<file path="src/rtl/coax_framed_rx_buffer.sv">
// Frame-aware receive buffer: words become readable only once their frame commits;
// broken frames roll back. Optional `COAX_FRAMED_RX_BUFFER_STATS_EN adds a dropped-frame counter.
module coax_framed_rx_buffer #(
    parameter int DATA_WIDTH        = 10,
    parameter int DEPTH             = 16,
    parameter int ALMOST_FULL_LEVEL = 12,
    parameter int DISCARD_ON_ERROR  = 1
) (
    input  logic                         clk,
    input  logic                         reset,
    input  logic                         rx_active,
    input  logic                         rx_strobe,
    input  logic [DATA_WIDTH-1:0]        rx_data,
    input  logic                         rx_error,
    input  logic                         read_strobe,
    output logic [DATA_WIDTH-1:0]        data,
    output logic                         last,
    output logic                         empty,
    output logic                         full,
    output logic                         almost_full,
    output logic [$clog2(DEPTH):0]       level,
    output logic [$clog2(DEPTH):0]       frame_count,
    output logic                         error,
    output logic [1:0]                   error_code,
`ifdef COAX_FRAMED_RX_BUFFER_STATS_EN
    output logic [7:0]                   dropped_frames,
`endif
    output logic [1:0]                   state
);

    localparam int AW = $clog2(DEPTH);
    localparam int PW = AW + 1;

    localparam logic [1:0] ERROR_OVERFLOW = 2'b01;
    localparam logic [1:0] ERROR_RX       = 2'b10;

    typedef enum logic [1:0] {
        IDLE    = 2'd0,
        RECEIVE = 2'd1,
        DISCARD = 2'd2
    } state_t;

    state_t                state_r;
    logic [DATA_WIDTH-1:0] mem_data [DEPTH];
    logic                  mem_last [DEPTH];
    logic [PW-1:0]         wr_ptr, commit_ptr, rd_ptr, frame_count_r;
    logic                  error_r;
    logic [1:0]            error_code_r;

    logic [PW-1:0] occupancy, level_c, wr_next, wr_prev;
    logic          in_rx, ovf, err_ev, wr_en, commit, commit_frame, rollback;
    logic          pop, ack, pop_last;

    assign occupancy = wr_ptr - rd_ptr;
    assign level_c   = commit_ptr - rd_ptr;
    assign wr_next   = wr_ptr + PW'(wr_en);
    assign wr_prev   = wr_ptr - PW'(1);

    assign in_rx  = (state_r == RECEIVE);
    assign ovf    = in_rx && rx_strobe && full;
    assign err_ev = in_rx && !ovf && rx_error;
    // With discard-on-error a strobe that coincides with the error belongs to the dropped frame.
    assign wr_en  = in_rx && rx_strobe && !full && !(err_ev && DISCARD_ON_ERROR != 0);
    assign commit = in_rx && !ovf && (err_ev ? (DISCARD_ON_ERROR == 0) : !rx_active);
    assign commit_frame = commit && (wr_en || (wr_ptr != commit_ptr));
    assign rollback     = ovf || (err_ev && DISCARD_ON_ERROR != 0);

    assign pop      = read_strobe && !error_r && !empty;
    assign ack      = read_strobe && error_r;
    assign pop_last = pop && mem_last[rd_ptr[AW-1:0]];

    assign full        = (occupancy == PW'(DEPTH));
    assign level       = level_c;
    assign empty       = (level_c == '0);
    assign almost_full = (level_c >= PW'(ALMOST_FULL_LEVEL));
    assign frame_count = frame_count_r;
    assign error       = error_r;
    assign error_code  = error_code_r;
    assign state       = state_r;
    assign last        = !empty && mem_last[rd_ptr[AW-1:0]];

    always_comb begin
        data = '0;
        if (error_r)
            data = {{(DATA_WIDTH-2){1'b0}}, error_code_r};
        else if (!empty)
            data = mem_data[rd_ptr[AW-1:0]];
    end

    always_ff @(posedge clk) begin
        if (wr_en) begin
            mem_data[wr_ptr[AW-1:0]] <= rx_data;
            mem_last[wr_ptr[AW-1:0]] <= commit;
        end else if (commit_frame) begin
            mem_last[wr_prev[AW-1:0]] <= 1'b1;
        end
    end

    always_ff @(posedge clk) begin
        if (reset) begin
            state_r       <= IDLE;
            wr_ptr        <= '0;
            commit_ptr    <= '0;
            rd_ptr        <= '0;
            frame_count_r <= '0;
            error_r       <= 1'b0;
            error_code_r  <= 2'b00;
        end else begin
            case (state_r)
                IDLE:    if (rx_active) state_r <= RECEIVE;
                RECEIVE: begin
                    if (ovf || err_ev)  state_r <= DISCARD;
                    else if (!rx_active) state_r <= IDLE;
                end
                DISCARD: if (!rx_active) state_r <= IDLE;
                default: state_r <= IDLE;
            endcase

            wr_ptr <= rollback ? commit_ptr : wr_next;
            if (commit_frame) commit_ptr <= wr_next;
            if (pop)          rd_ptr     <= rd_ptr + PW'(1);
            frame_count_r <= frame_count_r + PW'(commit_frame) - PW'(pop_last);

            // Acknowledge first so an error arriving in the same cycle is not lost.
            if (ack) begin
                error_r      <= 1'b0;
                error_code_r <= 2'b00;
            end
            if ((ovf || err_ev) && (!error_r || ack)) begin
                error_r      <= 1'b1;
                error_code_r <= ovf ? ERROR_OVERFLOW : ERROR_RX;
            end
        end
    end

`ifdef COAX_FRAMED_RX_BUFFER_STATS_EN
    always_ff @(posedge clk) begin
        if (reset)
            dropped_frames <= '0;
        else if (rollback && dropped_frames != 8'hFF)
            dropped_frames <= dropped_frames + 8'd1;
    end
`endif

endmodule

</file>
<file path="config.mk">
export PLATFORM = ihp-sg13g2
export DESIGN_NAME = coax_framed_rx_buffer
export DESIGN_NICKNAME = d
export VERILOG_FILES = /design/src/rtl/coax_framed_rx_buffer.sv
export SDC_FILE = /design/constraint.sdc
export NUM_CORES = 1
export LEC_CHECK = 0
export ABC_AREA = 1
export BUFFER_PORTS_ARGS = -buffer_cell sg13g2_buf_2
export CORE_MARGIN = 25
export CORE_UTILIZATION = 62
export CTS_BUF_LIST = sg13g2_buf_2 sg13g2_buf_4 sg13g2_buf_8
export DETAILED_ROUTE_END_ITERATION = 8
export GPL_TIMING_DRIVEN = 0
export PLACE_DENSITY = 0.83
export SYNTH_ARGS = -nofsm -noshare
export SYNTH_HDL_FRONTEND = slang
export SYNTH_SLANG_ARGS = --single-unit
</file>
<file path="constraint.sdc">
create_clock -name clk -period 2.1 [get_ports clk]
set_input_delay 0 -clock clk [delete_from_list [all_inputs] [get_ports clk]]
set_output_delay 0 -clock clk [all_outputs]
set_load 0.01 [all_outputs]
</file>
# After elaboration in Yosys (flattened, before gate mapping)
# Memories as Yosys holds them, arrays and structs flattened. A register that Yosys moved wholly into a read port is not among the register bits.
# Cells that the tools add are included.
[word_totals]
regBits = 25
ram_bits = 176
inputBits = 16
output_inout_bits = 29
wordCells = 74
n_memories = 2
[mem_list]
columns = ["memory", "depth", "word_bits", "read_ports", "rd_clocked_by_memory_dff", "write_ports", "line_no", "text"]
rows = [
  ["mem_data", 16, 10, 1, 1, 1, "44", "logic [DATA_WIDTH-1:0] mem_data [DEPTH];"],
  ["mem_last", 16, 1, 1, 1, 1, "45", "logic mem_last [DEPTH];"],
]
[classes]
addsub = 7
magnitude_cmp = 1
n_eq_ne = 5
mux = 25
reduce_logical = 27
[ops]
columns = ["op", "count"]
rows = [
  ["2-to-1 mux 10 bit", 2],
  ["2-to-1 mux 4 bit", 5],
  ["logical AND 1 bit", 14],
  ["2-to-1 mux 2 bit", 6],
  ["adder 5 x 1 -> 5 bit", 2],
  ["2-to-1 mux 1 bit", 10],
  ["subtractor 5 bit", 2],
  ["logical NOT 1 bit", 6],
  ["case mux 2 bit (3 select lines)", 1],
  ["adder 5 x 1 -> 5 bit, second input constant", 1],
  ["== test 5 bit, second input constant", 1],
  ["greater-or-equal comparator 5 x 4 -> 1 bit, second input constant", 1],
  ["logical NOT 5 bit", 1],
  ["2-to-1 mux 5 bit", 1],
  ["inequality test 5 bit", 1],
  ["subtractor 5 x 1 -> 5 bit", 1],
  ["subtractor 4 x 1 -> 4 bit, second input constant", 1],
  ["logical OR 1 bit", 3],
  ["== test 2 x 1 -> 1 bit, second input constant", 1],
  ["== test 2 bit, second input constant", 1],
  ["logical NOT 2 bit", 1],
  ["inequality test 2 bit, second input constant", 1],
  ["nonzero test 2 bit", 1],
  ["OR reduction 1 bit", 1],
]

# Logic depth before layout (Yosys ltp)
# Gate-level depths: netlist of run 1.
[logic_depth]
depth_word = 15
ltp_mapped = 18
ltp_nobuf = 18

# Least setup slack after synthesis of run 1
# OpenSTA, ideal clock, no wires.
[synth_path]
path_kind = "reg2reg"
startpoint = "reg rd_ptr[0]"
endpoint = "reg frame_count_r[2], in the netlist frame_count[2]"
setup_ps = 122
arrival_ps = 1392
t_required_ps = 1978
slack_ps = 586
stages_incl_launch_ff = 16
path_buffers = 1
period_less_slack_ps = 1514
cell_sequence = "dfrbpq_1 buf_8 nand2_2 a21oi_2 nand2_2 nand2_1 xnor2_1 nor2_2 a21oi_2 nand4_1 nand2_1 nand2_2 nand2_1 nand2_1 xnor2_1 nor2_1"
[synth_via]
word_cells_on_any_way = 21
classes_between = "add/sub: 4; eq/ne: 1; mux: 1; reduce/logical: 15"
[synth_rtl]
columns = ["element", "line_no", "text"]
rows = [
  ["from (decl)", "46", "logic [PW-1:0] wr_ptr, commit_ptr, rd_ptr, frame_count_r;"],
  ["from (signal assigned)", "121", "if (pop) rd_ptr <= rd_ptr + PW'(1);"],
  ["subtractor 5 bit", "55", "assign level_c = commit_ptr - rd_ptr;"],
  ["via level[3]", "21", "output logic [$clog2(DEPTH):0] level,"],
  ["logical NOT 5 bit", "74", "assign empty = (level_c == '0);"],
  ["logical NOT 1 bit", "-", ""],
  ["logical AND 1 bit", "68", "assign pop = read_strobe && !error_r && !empty;"],
  ["logical AND 1 bit", "70", "assign pop_last = pop && mem_last[rd_ptr[AW-1:0]];"],
  ["subtractor 5 x 1 -> 5 bit", "122", "frame_count_r <= frame_count_r + PW'(commit_frame) - PW'(pop_last);"],
  ["to (signal assigned)", "122", ""],
  ["to (decl)", "46", ""],
]
# The timed path passes the listed nets, and every way through them passes these cells.
# A chain may end at the register's enable or synchronous reset.

# Final worst setup path of run 1
[layout_path]
startpoint = "reg wr_ptr[1]"
endpoint = "reg frame_count_r[4], in the netlist frame_count[4]"
[layout_via]
elab_chain_len = 12
word_cells_on_any_way = 17
classes_between = "add/sub: 3; eq/ne: 2; mux: 1; reduce/logical: 11"
[layout_lines]
columns = ["element", "line_no", "text"]
rows = [
  ["from (decl)", "46", ""],
  ["from (signal assigned)", "119", "wr_ptr <= rollback ? commit_ptr : wr_next;"],
  ["subtractor 5 bit", "54", "assign occupancy = wr_ptr - rd_ptr;"],
  ["== test 5 bit", "72", "assign full = (occupancy == PW'(DEPTH));"],
  ["logical AND 1 bit", "60", "assign ovf = in_rx && rx_strobe && full;"],
  ["logical NOT 1 bit", "61, 64", ""],
  ["logical AND 1 bit", "61, 64", ""],
  ["logical AND 1 bit", "61", "assign err_ev = in_rx && !ovf && rx_error;"],
  ["logical NOT 1 bit", "63", "assign wr_en = in_rx && rx_strobe && !full && !(err_ev && DISCARD_ON_ERROR != 0);"],
  ["logical AND 1 bit", "63", ""],
  ["logical OR 1 bit", "65", "assign commit_frame = commit && (wr_en || (wr_ptr != commit_ptr));"],
  ["logical AND 1 bit (*)", "65", ""],
  ["adder 5 x 1 -> 5 bit (*)", "122", ""],
  ["subtractor 5 x 1 -> 5 bit (*)", "122", ""],
]
# Every way passes the cells marked *; elsewhere a longest branch is shown, timed or not.

==> insert_results.sql, run 1 <==
INSERT INTO impl_metrics (metric_group, metric, value, unit) VALUES
('outcome', 'outcome', 'completed', ''),
('critical_path', 'arrival', '2.12', 'ns'),
('global_routing', 'first_pass_grt_wire_length', '64.1', 'mm'),
('floorplanning', 'nWellTaps', '0', ''),
('global_routing', 'first_global_vias', '9276', ''),
('sta', 'grt_setup_unrepaired', 'yes', ''),
('cts', 'clock_tree.root_cell', 'buf_8', ''),
('cts', 'cts_buffer_depth', '3', ''),
('placed_design', 'gpl.final_weighted_congestion', '0.522', ''),
('sta', 'maxSlewViolCount', '0', ''),
('sta', 'worst_slew_margin_rel', '0.877', ''),
('placed_design', 'post-dp-hpwl', '32.7', 'mm'),
('placed_design', 'io_buffers', '44', ''),
('routing', 'drt-pass1-iter-count', '5', ''),
('floorplanning', 'die_area', '49800', 'um^2'),
('sta', 'final_min_period_over_clock_period', '0.939', ''),
('critical_path', 'worst-path-max-fanout', '8', ''),
('sta', 'hold_viol', '0', ''),
('cts', 'cts_buffers', '31', ''),
('routing', 'dr_total_vias', '9452', ''),
('critical_path', 'crit_path_end_kind', 'flop', ''),
('synthesis', 'netlist.area_leader.share', '0.540', ''),
('global_routing', 'pin_count_of_the_biggest_net_entering_global_routing', '9', ''),
('cts', 'cts_tree', 'done', ''),
('floorplanning', 'placementRows', '45', ''),
('hold_path', 'hold_path_class', 'input port to flop', ''),
('global_routing', 'global_route.usage.metal4', '0.00340', ''),
('cells_and_area', 'diodes', '0', ''),
('power_and_ir_drop', 'total_leakage_power', '557', 'nW'),
('routing', 'detail_routed_via_count_per_cell', '5.90', ''),
('cells_and_area', 'n_fill_cell', '1352', ''),
('sta', 'fanout_violations', '0', ''),
('critical_path', 'critPathKind', 'flop to flop', ''),
('critical_path', 'worst_ep_required_time', '2.25', 'ns'),
('power_and_ir_drop', 'p_per_area', '412', 'nW/um^2'),
('routing', 'route.detailed.wl_per_inst', '26.1', 'um'),
('floorplanning', 'core', '29300', 'um^2'),
('sta', 'max_slew.worst_pin.slew', '0.309', 'ns'),
('synthesis', 'syn-instance-count', '1230', ''),
('global_routing', 'antenna_found_initial', '0', ''),
('floorplanning', 'start_util', '0.634', ''),
('critical_path', 'startpoint_types', 'flop', ''),
('synthesis', 'yosysWarningCount', '1', ''),
('cells_and_area', 'layout-area-overhead-vs-synth', '19.0', '%'),
('sta', 'setup-tns-final', '0', 'ns'),
('sta', 'worst_slack', '0.128', 'ns'),
('synthesis', 'synthesized_area_divided_by_synthesized_cell_count', '15.1', 'um^2'),
('routing', 'route.antenna.remaining_nets', '0', ''),
('global_routing', 'grt_usage', '0.112', ''),
('synthesis', 'dominantRegCellSynth', 'dfrbpq_1', ''),
('routing', 'routed_wirelength', '41.8', 'mm'),
('global_routing', 'layer_with_the_highest_usage', 'Metal2', ''),
('sta', 'fmax', '0.507', 'GHz'),
('routing', 'route.detailed.drc', '0', ''),
('sta', 'period_minus_slack', '1.97', 'ns'),
('floorplanning', 'die_w', '223', 'um'),
('cells_and_area', 'reg_area', '10000', 'um^2'),
('cts', 'cts.reportedPaths.clkPinSlew', '0.04', 'ns'),
('placed_design', 'pre_cts_slack', '-0.141', 'ns'),
('routing', 'drt_iter0_markers', '593', ''),
('cells_and_area', 'design.final.nets', '1616', ''),
('cts', 'clock-sinks', '205', ''),
('cts', 'worst_skew_pair.late_latency', '0.28', 'ns'),
('synthesis', 'synth_top_area_cells', 'dfrbpq_1 (54%), o21ai_1 (12%), nand2_1 (11%), a21oi_1 (5.6%), buf_1 (3.0%)', ''),
('cells_and_area', 'drive_above_1_share', '0.0899', ''),
('global_routing', 'grt_use_metal2', '0.264', ''),
('sta', 'final.setup_skew', '0.0108', 'ns'),
('global_routing', 'metal3_resource_use_gr', '0.188', ''),
('power_and_ir_drop', 'vdd.ir_drop.worst', '0.00454', 'V'),
('synthesis', 'synth.lib_cells_used.distinct', '30', ''),
('synthesis', 'synth-seq-area-share', '0.540', ''),
('synthesis', 'synth_area', '18600', 'um^2'),
('synthesis', 'synth_seq_cells', '205', ''),
('floorplanning', 'die_h', '223', 'um'),
('cells_and_area', 'multiInputGateArea', '7320', 'um^2'),
('sta', 'finish_stage_setup_viols', '0', ''),
('run', 'drv_cap', '0', ''),
('floorplanning', 'boundaryPins', '45', ''),
('global_routing', 'global_route.overflow_total', '0', ''),
('synthesis', 'netlist.top_cell.by_area', 'dfrbpq_1', ''),
('cts', 'cts.htree.levels', '2', '');
==> per-stage QoR <==
stage	instances	area [um^2]	power (mW)	util	hold slack (ns)
2_1_floorplan	1434	20100	6.45	-	0.0587
3_3_place_gp	1478	20500	6.84	0.698	0.163
3_5_place_dp	1559	21100	6.93	0.718	0.167
4_1_cts	1596	22000	9.04	0.750	0.0167
5_1_grt	1601	22100	9.38	0.755	0.0209
6_report	1601	22100	9.11	0.755	0.0283
==> kinds of logic (layout without fill, tap and decap cells) <==
family | after synthesis | in the layout | synth area share
and+or+nand+nor | 414 | 414 | 0.175
AOI/OAI and AO/OA | 401 | 401 | 0.201
DFF | 205 | 205 | 0.540
buffers and inverters | 188 | 355 | 0.0675
xor gates and xnor gates | 21 | 21 | 0.0164
other | 1 | 205 | 0.000390
==> layer usage <==
| layer | vias up | routed length, um |
|---|---|---|
| Metal1 | 4752 | - |
| Metal4 | 27 | 2260 |
| Metal3 | 373 | 19200 |
| Metal5 | - | 246 |
| Metal2 | 4300 | 20100 |
==> final cells by class <==
cell class,count,area share
buffer,88,0.0333
clock buffer,34,0.0363
inverter,100,0.0253
multi-input combinational,836,0.331
sequential,205,0.454
tie,205,0.0673
timing repair buffer,133,0.0529
==> flip-flops by register name, indices dropped and copies added, names as in the netlist, named ones only <==
name	flops
error	1
mem_data	160
commit_ptr	5
wr_ptr	5
frame_count	5
rd_ptr	5
error_code	2
state	2
mem_last	16
==> path summary, 6_finish.rpt <==
kind / from / to / slack (ns) / cells after the start
setup reg to reg: wr_ptr[1] / frame_count[4] / 0.13 / 20
hold / removal: rx_data[5] / mem_data[13][5] / 0.03 / 3
hold reg to reg: mem_data[11][0] / mem_data[11][0] / 0.29 / 2
setup / recovery: wr_ptr[1] / frame_count[4] / 0.13 / 20
==> report_power, final <==
group	total (mW)	switching [mW]	internal, mW
clock network	2.17	0.975	1.19
registers	5.65	0.0798	5.57
logic	1.29	0.818	0.468
total	9.11	1.87	7.23
==> cell usage after synthesis (8+ instances only) <==
master / number
a21o_1: 15
a21oi_1: 114
a22oi_1: 15
buf_1: 78
dfrbpq_1: 205
inv_1: 95
nand2_1: 276
nand2b_1: 17
nand3_1: 34
nor2_1: 40
nor2b_1: 12
nor3_1: 11
o21ai_1: 254
xnor2_1: 13
xor2_1: 8
==> cells in the final DEF (no fill, tap or decap), drive strengths merged, types with 13 or more instances in the layout <==
cell    Yosys  layout
xnor2      13      13
a22oi      15      15
o21ai     254     254
buf        88     252
nand2b     17      17
inv       100     100
a21oi     117     117
tiehi       1     205
dfrbpq    205     205
nor2b      13      13
nor2       47      47
a21o       15      15
nand3      34      34
nand2     283     283
==> repair_timing <==
item                                    4_1_cts  5_1_grt
endpoints found under the setup margin       19       38
pin swaps                                     0        8
hold buffers                                  3        0
setup buffers                                 0        5
resized for setup                            20       27
hold endpoints to repair                      5        0
gates cloned                                  0        0
==> critical path, cell delays in order (launching register included) <==
cell,delay [ns]
dfrbpq_1,0.19
buf_8,0.07
buf_2,0.13
inv_2,0.08
nor2_1,0.08
nor4_2,0.06
nand2_2,0.07
nand2_2,0.13
nand2b_1,0.08
nand2_2,0.12
inv_2,0.07
buf_4,0.10
buf_2,0.13
nand2_1,0.10
nand2_1,0.07
nand2_1,0.07
o21ai_1,0.05
nand2_1,0.09
nand2_1,0.05
nand2_1,0.05
nor2_1,0.06
No activity file was read; power rests on OpenSTA's default activity.
==> run 2, diff against run 1 <==
--- a/config.mk
+++ b/config.mk
@@ -7,12 +7,14 @@
 export LEC_CHECK = 0
 export ABC_AREA = 1
 export BUFFER_PORTS_ARGS = -buffer_cell sg13g2_buf_2
+export CELL_PAD_IN_SITES_DETAIL_PLACEMENT = 0
+export CELL_PAD_IN_SITES_GLOBAL_PLACEMENT = 2
 export CORE_MARGIN = 25
-export CORE_UTILIZATION = 62
+export CORE_UTILIZATION = 41
 export CTS_BUF_LIST = sg13g2_buf_2 sg13g2_buf_4 sg13g2_buf_8
 export DETAILED_ROUTE_END_ITERATION = 8
 export GPL_TIMING_DRIVEN = 0
-export PLACE_DENSITY = 0.83
+export PLACE_DENSITY = 0.8
 export SYNTH_ARGS = -nofsm -noshare
 export SYNTH_HDL_FRONTEND = slang
 export SYNTH_SLANG_ARGS = --single-unit
==> run 2 against run 1 <==
Global-route usage decreased by 2.2 points; core utilization decreased by 25 points; maximum frequency increased by 0.24%; design area increased by 0.50%; register-to-register slack improved by 0.10 ns; setup slack improved by 0.0047 ns; first-iteration DRC count decreased by 21%; hold slack got worse by 0.0047 ns; critical path type is now flop to output port; critical endpoint is now data[5].
==> insert_results.sql, run 2 (synthesis results as in run 1) <==
INSERT INTO impl_metrics (metric_group, metric, value, unit) VALUES
('critical_path', 'timing.critical_path.slowest_stage_cell', 'buf_4', ''),
('sta', 'max_slew.worst_pin.slew', '0.322', 'ns'),
('floorplanning', 'core', '44100', 'um^2'),
('hold_path', 'hold_path_class', 'input port to flop', ''),
('cells_and_area', 'diodes', '0', ''),
('sta', 'hold_ws', '0.0236', 'ns'),
('power_and_ir_drop', 'total_power', '9.17', 'mW'),
('cells_and_area', 'largest_register_ff_count', '160', ''),
('routing', 'dr_total_vias', '9143', ''),
('critical_path', 'arrival', '1.97', 'ns'),
('placed_design', 'placement.cell_area', '21100', 'um^2'),
('critical_path', 'ordered_list_of_cells_on_the_worst_path', 'buf_2 > buf_2 > inv_2 > buf_1 > buf_4 > a21oi_1 > a22oi_1 > nand2b_1 > nand3_1 > a21oi_1 > buf_2', ''),
('cells_and_area', 'layout-area-overhead-vs-synth', '19.6', '%'),
('cells_and_area', 'drive_above_1_share', '0.0984', ''),
('critical_path', 'critical-path-top-cell-by-count', 'buf_2', ''),
('global_routing', 'pin_count_of_the_biggest_net_entering_global_routing', '9', ''),
('routing', 'drt_iter0_markers', '471', ''),
('global_routing', 'first_global_vias', '9543', ''),
('sta', 'setup-tns-final', '0', 'ns'),
('critical_path', 'critical_path_buf_inv_count', '6', ''),
('cells_and_area', 'fin_area', '22200', 'um^2'),
('cts', 'clock_tree.root_cell', 'buf_8', ''),
('cells_and_area', 'multiInputGateArea', '7320', 'um^2'),
('sta', 'fmax', '0.508', 'GHz'),
('routing', 'route.metal3.wl', '24.3', 'mm'),
('floorplanning', 'nWellTaps', '0', ''),
('cells_and_area', 'commonest_cells_after_routing_fill_and_taps_aside', 'nand2_1 (274), o21ai_1 (254), dfrbpq_1 (205), tiehi (205), buf_1 (129)', ''),
('critical_path', 'worst_r2r_startpoint', 'wr_ptr[1]', ''),
('cts', 'cts_buffers', '31', ''),
('global_routing', 'global_route.overflow_total', '0', ''),
('cells_and_area', 'final_core_utilization', '0.504', ''),
('outcome', 'outcome', 'completed', ''),
('critical_path', 'critPathKind', 'flop to output port', ''),
('critical_path', 'worst_ep_required_time', '2.10', 'ns'),
('sta', 'finish_stage_setup_viols', '0', ''),
('cts', 'clock-sinks', '205', ''),
('power_and_ir_drop', 'vdd.ir_drop.worst', '0.0130', 'V'),
('cts', 'worst_skew_pair.late_latency', '0.28', 'ns'),
('run', 'drv_cap', '0', ''),
('cells_and_area', 'reg_area', '10000', 'um^2'),
('sta', 'hold_viol', '0', ''),
('sta', 'period_minus_slack', '1.97', 'ns'),
('floorplanning', 'die_h', '263', 'um'),
('hold_path', 'hp-start', 'rx_data[5]', ''),
('placed_design', 'pre_cts_slack', '-0.232', 'ns'),
('floorplanning', 'die_w', '263', 'um'),
('routing', 'route.detailed.drc', '0', ''),
('cts', 'cts.htree.levels', '2', ''),
('sta', 'maxSlewViolCount', '0', ''),
('floorplanning', 'boundaryPins', '45', ''),
('placed_design', 'gpl.final_weighted_congestion', '0.505', ''),
('routing', 'detail_route.wirelength.metal2', '22.0', 'mm'),
('critical_path', 'startpoint_types', 'flop', ''),
('placed_design', 'post-dp-hpwl', '36.9', 'mm'),
('power_and_ir_drop', 'p_per_area', '413', 'nW/um^2'),
('floorplanning', 'die_area', '69100', 'um^2'),
('cells_and_area', 'instances_no_fill', '1606', ''),
('routing', 'detail_routed_via_count_per_cell', '5.69', ''),
('cts', 'cts_buffer_depth', '3', ''),
('global_routing', 'first_pass_grt_wire_length', '70.2', 'mm'),
('global_routing', 'grt_usage', '0.0904', ''),
('placed_design', 'placed_cells', '1559', ''),
('critical_path', 'crit_family', 'buffers and inverters', ''),
('routing', 'wl_metal4', '1.20', 'mm'),
('floorplanning', 'placementRows', '55', ''),
('cells_and_area', 'design.final.nets', '1619', ''),
('cts', 'cts.reportedPaths.clkPinSlew', '0.03', 'ns'),
('floorplanning', 'start_util', '0.421', ''),
('sta', 'final.setup_skew', '0.00822', 'ns'),
('placed_design', 'io_buffers', '44', ''),
('sta', 'fanout_violations', '0', ''),
('routing', 'drt-pass1-iter-count', '4', ''),
('cells_and_area', 'n_fill_cell', '2644', ''),
('cts', 'cts_tree', 'done', ''),
('routing', 'routed_wirelength', '47.5', 'mm'),
('power_and_ir_drop', 'total_leakage_power', '1450', 'nW'),
('cells_and_area', 'layout_commonest_cell', 'nand2_1', ''),
('critical_path', 'crit_path_end_kind', 'output port', ''),
('critical_path', 'worst-path-max-fanout', '8', ''),
('routing', 'route.detailed.wl_per_inst', '29.6', 'um'),
('sta', 'grt_setup_unrepaired', 'no', ''),
('sta', 'final_min_period_over_clock_period', '0.937', ''),
('sta', 'worst_slew_margin_rel', '0.872', ''),
('sta', 'worst_slack', '0.132', 'ns'),
('critical_path', 'critical_path.max_stage_delay', '0.19', 'ns'),
('routing', 'route.antenna.remaining_nets', '0', ''),
('global_routing', 'antenna_found_initial', '0', '');
[run 2: changes by cell type in the layout (fill, tap and decap cells not counted), sizes merged]
cell  change
buf       +2
inv       +3
[run 2: final cells by class]
type	instances	area share
clock buffer	33	0.0350
buffer	88	0.0335
inverter	100	0.0250
tie	205	0.0669
timing repair buffer	136	0.0577
clock inverter	3	0.000735
multi-input combinational	836	0.329
sequential	205	0.452
[run 2: final timing paths]
kind / slack [ns] / to / cells past startpoint
hold reg to reg: 0.29 / mem_last[8] / 2
hold / removal: 0.02 / mem_data[10][5] / 3
setup reg to reg: 0.23 / frame_count[4] / 20
setup / recovery: 0.13 / data[5] / 11
[run 2: where the power goes]
group          total, mW  internal, mW  switching (mW)
registers           5.65          5.57          0.0755
clock network       2.20          1.16            1.04
logic               1.32         0.476           0.848
total               9.17          7.21            1.96
[run 2: timing repair]
action	in CTS	in global routing
gates resized for setup	36	33
pin swaps	2	8
endpoints found under the setup margin	50	96
hold endpoints to repair	5	0
hold buffers	3	0
setup buffers	0	8
[run 2: per-layer routing]
layer	global-route usage	part of all wire	vias to the layer above
Metal1	-	-	4757
Metal3	0.169	0.51	168
Metal4	0.00150	0.025	2
Metal2	0.192	0.46	4216
Metal5	0	0.00067	-
[run 2: tightest hold or removal path, cell delays in order]
cell     delay, ns
buf_2         0.06
inv_1         0.12
o21ai_1       0.09
==> run 3, diff against run 2 <==
--- a/config.mk
+++ b/config.mk
@@ -10,11 +10,11 @@
 export CELL_PAD_IN_SITES_DETAIL_PLACEMENT = 0
 export CELL_PAD_IN_SITES_GLOBAL_PLACEMENT = 2
 export CORE_MARGIN = 25
-export CORE_UTILIZATION = 41
-export CTS_BUF_LIST = sg13g2_buf_2 sg13g2_buf_4 sg13g2_buf_8
+export CORE_UTILIZATION = 45
+export CTS_BUF_LIST = sg13g2_buf_8
 export DETAILED_ROUTE_END_ITERATION = 8
 export GPL_TIMING_DRIVEN = 0
-export PLACE_DENSITY = 0.8
+export PLACE_DENSITY = 0.87
 export SYNTH_ARGS = -nofsm -noshare
 export SYNTH_HDL_FRONTEND = slang
 export SYNTH_SLANG_ARGS = --single-unit
==> constraint.sdc (replaced) <==
create_clock -name clk -period 2.5 [get_ports clk]
set_input_delay 0 -clock clk [delete_from_list [all_inputs] [get_ports clk]]
set_output_delay 0 -clock clk [all_outputs]
set_load 0.01 [all_outputs]
==> run 3 against run 2 <==
Combinational power decreased by 16%; hold slack improved by 0.014 ns; clock power decreased by 18%; clock-buffer cell count unchanged; first-iteration DRC count increased by 3.4%; sequential power decreased by 16%; setup slack improved by 0.061 ns; via count increased by 1.3%; die area decreased by 7.2%; core utilization increased by 3.6 points; global-route usage increased by 0.60 points.
==> insert_results.sql, run 3 (synthesis results as in run 1) <==
INSERT INTO impl_metrics (metric_group, metric, value, unit) VALUES
('outcome', 'outcome', 'completed', ''),
('sta', 'final_min_period_over_clock_period', '0.923', ''),
('sta', 'final.setup_skew', '0.0100', 'ns'),
('run', 'drv_cap', '0', ''),
('routing', 'route.detailed.wl_per_inst', '29.7', 'um'),
('critical_path', 'critical-path-top-cell-by-count', 'buf_1', ''),
('cells_and_area', 'design.final.nets', '1611', ''),
('critical_path', 'critical_path.max_stage_delay', '0.27', 'ns'),
('global_routing', 'first_pass_grt_wire_length', '70.6', 'mm'),
('critical_path', 'startpoint_types', 'flop', ''),
('cells_and_area', 'drive_above_1_share', '0.0783', ''),
('cts', 'clock-sinks', '205', ''),
('hold_path', 'hold_path_class', 'input port to flop', ''),
('routing', 'wl_metal4', '1.90', 'mm'),
('critical_path', 'depth_of_the_worst_register_to_register_path', '14', ''),
('critical_path', 'worst_ep_required_time', '2.50', 'ns'),
('placed_design', 'post-dp-hpwl', '37.7', 'mm'),
('routing', 'detail_route.wirelength.metal2', '21.9', 'mm'),
('hold_path', 'hp-start', 'rx_data[1]', ''),
('cts', 'cts.htree.levels', '2', ''),
('global_routing', 'grt_usage', '0.0964', ''),
('power_and_ir_drop', 'vdd.ir_drop.worst', '0.00976', 'V'),
('critical_path', 'critPathKind', 'flop to output port', ''),
('floorplanning', 'die_w', '253', 'um'),
('cts', 'cts_tree', 'done', ''),
('routing', 'route.detailed.drc', '0', ''),
('placed_design', 'pre_cts_slack', '0.0735', 'ns'),
('critical_path', 'timing.critical_path.slowest_stage_cell', 'buf_1', ''),
('cts', 'worst_skew_pair.late_latency', '0.28', 'ns'),
('power_and_ir_drop', 'total_leakage_power', '1240', 'nW'),
('routing', 'route.antenna.remaining_nets', '0', ''),
('placed_design', 'io_buffers', '44', ''),
('sta', 'fanout_violations', '0', ''),
('sta', 'max_slew.worst_pin.slew', '0.378', 'ns'),
('sta', 'finish_stage_setup_viols', '0', ''),
('floorplanning', 'start_util', '0.458', ''),
('critical_path', 'worst_r2r_endpoint', 'mem_data[3][6]', ''),
('cells_and_area', 'commonest_cells_after_routing_fill_and_taps_aside', 'nand2_1 (276), o21ai_1 (254), dfrbpq_1 (205), tiehi (205), buf_1 (147)', ''),
('routing', 'dr_total_vias', '9260', ''),
('hold_path', 'whs_endpoint', 'mem_data[11][1]', ''),
('global_routing', 'pin_count_of_the_biggest_net_entering_global_routing', '9', ''),
('sta', 'grt_setup_unrepaired', 'no', ''),
('floorplanning', 'boundaryPins', '45', ''),
('floorplanning', 'placementRows', '53', ''),
('floorplanning', 'die_area', '64100', 'um^2'),
('sta', 'setup-tns-final', '0', 'ns'),
('critical_path', 'arrival', '2.31', 'ns'),
('critical_path', 'ordered_list_of_cells_on_the_worst_path', 'buf_2 > buf_1 > buf_1 > buf_1 > buf_1 > buf_1 > o21ai_1 > o21ai_1 > o21ai_1 > a21oi_1 > buf_2', ''),
('cts', 'clock_tree.root_cell', 'buf_8', ''),
('cells_and_area', 'diodes', '0', ''),
('floorplanning', 'die_h', '253', 'um'),
('routing', 'drt-pass1-iter-count', '5', ''),
('sta', 'maxSlewViolCount', '0', ''),
('cts', 'cts_buffers', '31', ''),
('cts', 'cts_buffer_depth', '3', ''),
('sta', 'hold_viol', '0', ''),
('power_and_ir_drop', 'total_power', '7.66', 'mW'),
('global_routing', 'first_global_vias', '9615', ''),
('routing', 'drt_iter0_markers', '487', ''),
('cells_and_area', 'layout-area-overhead-vs-synth', '18.0', '%'),
('cells_and_area', 'multiInputGateArea', '7280', 'um^2'),
('critical_path', 'rrSetupSlack', '0.34', 'ns'),
('floorplanning', 'core', '40600', 'um^2'),
('critical_path', 'crit_path_end_kind', 'output port', ''),
('sta', 'period_minus_slack', '2.31', 'ns'),
('cells_and_area', 'layout_commonest_cell', 'nand2_1', ''),
('placed_design', 'gpl.final_weighted_congestion', '0.500', ''),
('sta', 'worst_slack', '0.194', 'ns'),
('hold_path', 'worst_hold_path.num_cells', '3', ''),
('cells_and_area', 'largest_register_ff_count', '160', ''),
('sta', 'fmax', '0.434', 'GHz'),
('routing', 'routed_wirelength', '47.4', 'mm'),
('global_routing', 'global_route.overflow_total', '0', ''),
('critical_path', 'worst_r2r_startpoint', 'wr_ptr[1]', ''),
('floorplanning', 'nWellTaps', '0', ''),
('cells_and_area', 'reg_area', '10000', 'um^2'),
('cells_and_area', 'n_fill_cell', '2381', ''),
('global_routing', 'antenna_found_initial', '0', ''),
('critical_path', 'worst-path-max-fanout', '8', ''),
('cells_and_area', 'final_core_utilization', '0.540', ''),
('sta', 'worst_slew_margin_rel', '0.849', ''),
('routing', 'detail_routed_via_count_per_cell', '5.80', ''),
('power_and_ir_drop', 'p_per_area', '349', 'nW/um^2'),
('routing', 'route.metal3.wl', '23.5', 'mm'),
('cts', 'cts.reportedPaths.clkPinSlew', '0.03', 'ns');
-- run 3: cell types whose count changed in the layout (fill, tap and decap cells not counted), moves of 2 or more --
cell / before / now
nand2_2: 9 / 7
buf_4: 17 / 5
nor3_1: 9 / 11
buf_1: 129 / 147
buf_2: 67 / 59
a21oi_2: 5 / 3
buf_8: 41 / 35
nand2_1: 274 / 276
nor3_2: 3 / 1
a21oi_1: 112 / 114
-- run 3: cell type report --
class,count,area share
clock inverter,2,0.000579
tie,205,0.0678
timing repair buffer,128,0.0486
buffer,88,0.0322
multi-input combinational,836,0.332
inverter,100,0.0252
sequential,205,0.458
clock buffer,33,0.0355
-- run 3: timing repair --
action	CTS	global route
hold buffers	3	0
setup buffers	0	0
endpoints found under the setup margin	8	8
pin swaps	0	1
gates resized for setup	5	9
hold endpoints to repair	4	0
-- run 3: report_power, final --
| part | internal, mW | switching, mW |
|---|---|---|
| Clock | 0.976 | 0.835 |
| Combinational | 0.383 | 0.723 |
| Sequential | 4.68 | 0.0623 |
| Total | 6.04 | 1.62 |
-- run 3: metrics by stage --
stage	hold WS [ns]	cell area, um^2	cells
global route	0.0263	21900	1597
global placement	0.160	20500	1478
CTS	0.0238	21900	1597
floorplan	0.0587	20100	1434
detailed placement	0.163	21100	1559
finish	0.0374	21900	1597
-- run 3: worst max-delay path by stage --
stage	endpoint	slack, ns	cells past startpoint
after floorplan	frame_count[2]	0.99	15
after global placement	data[3]	0.45	10
after detailed placement	data[3]	0.07	13
after CTS	data[9]	0.02	13
after global routing	data[2]	0.03	11
final	data[2]	0.19	11
-- run 3: routing by layer --
layer   GRT usage  vias up  part of all wire
Metal2      0.214     4296              0.46
Metal5          0        -           0.00044
Metal3      0.172      219              0.50
Metal4    0.00338        8             0.040
Metal1          -     4737                 -
-- run 3: worst max-delay path: cells and delay by family (launching register included) --
kind            cells  cell delay [ns]
compound gates      4             0.50
buf+inv             7             1.38
flops               1             0.17
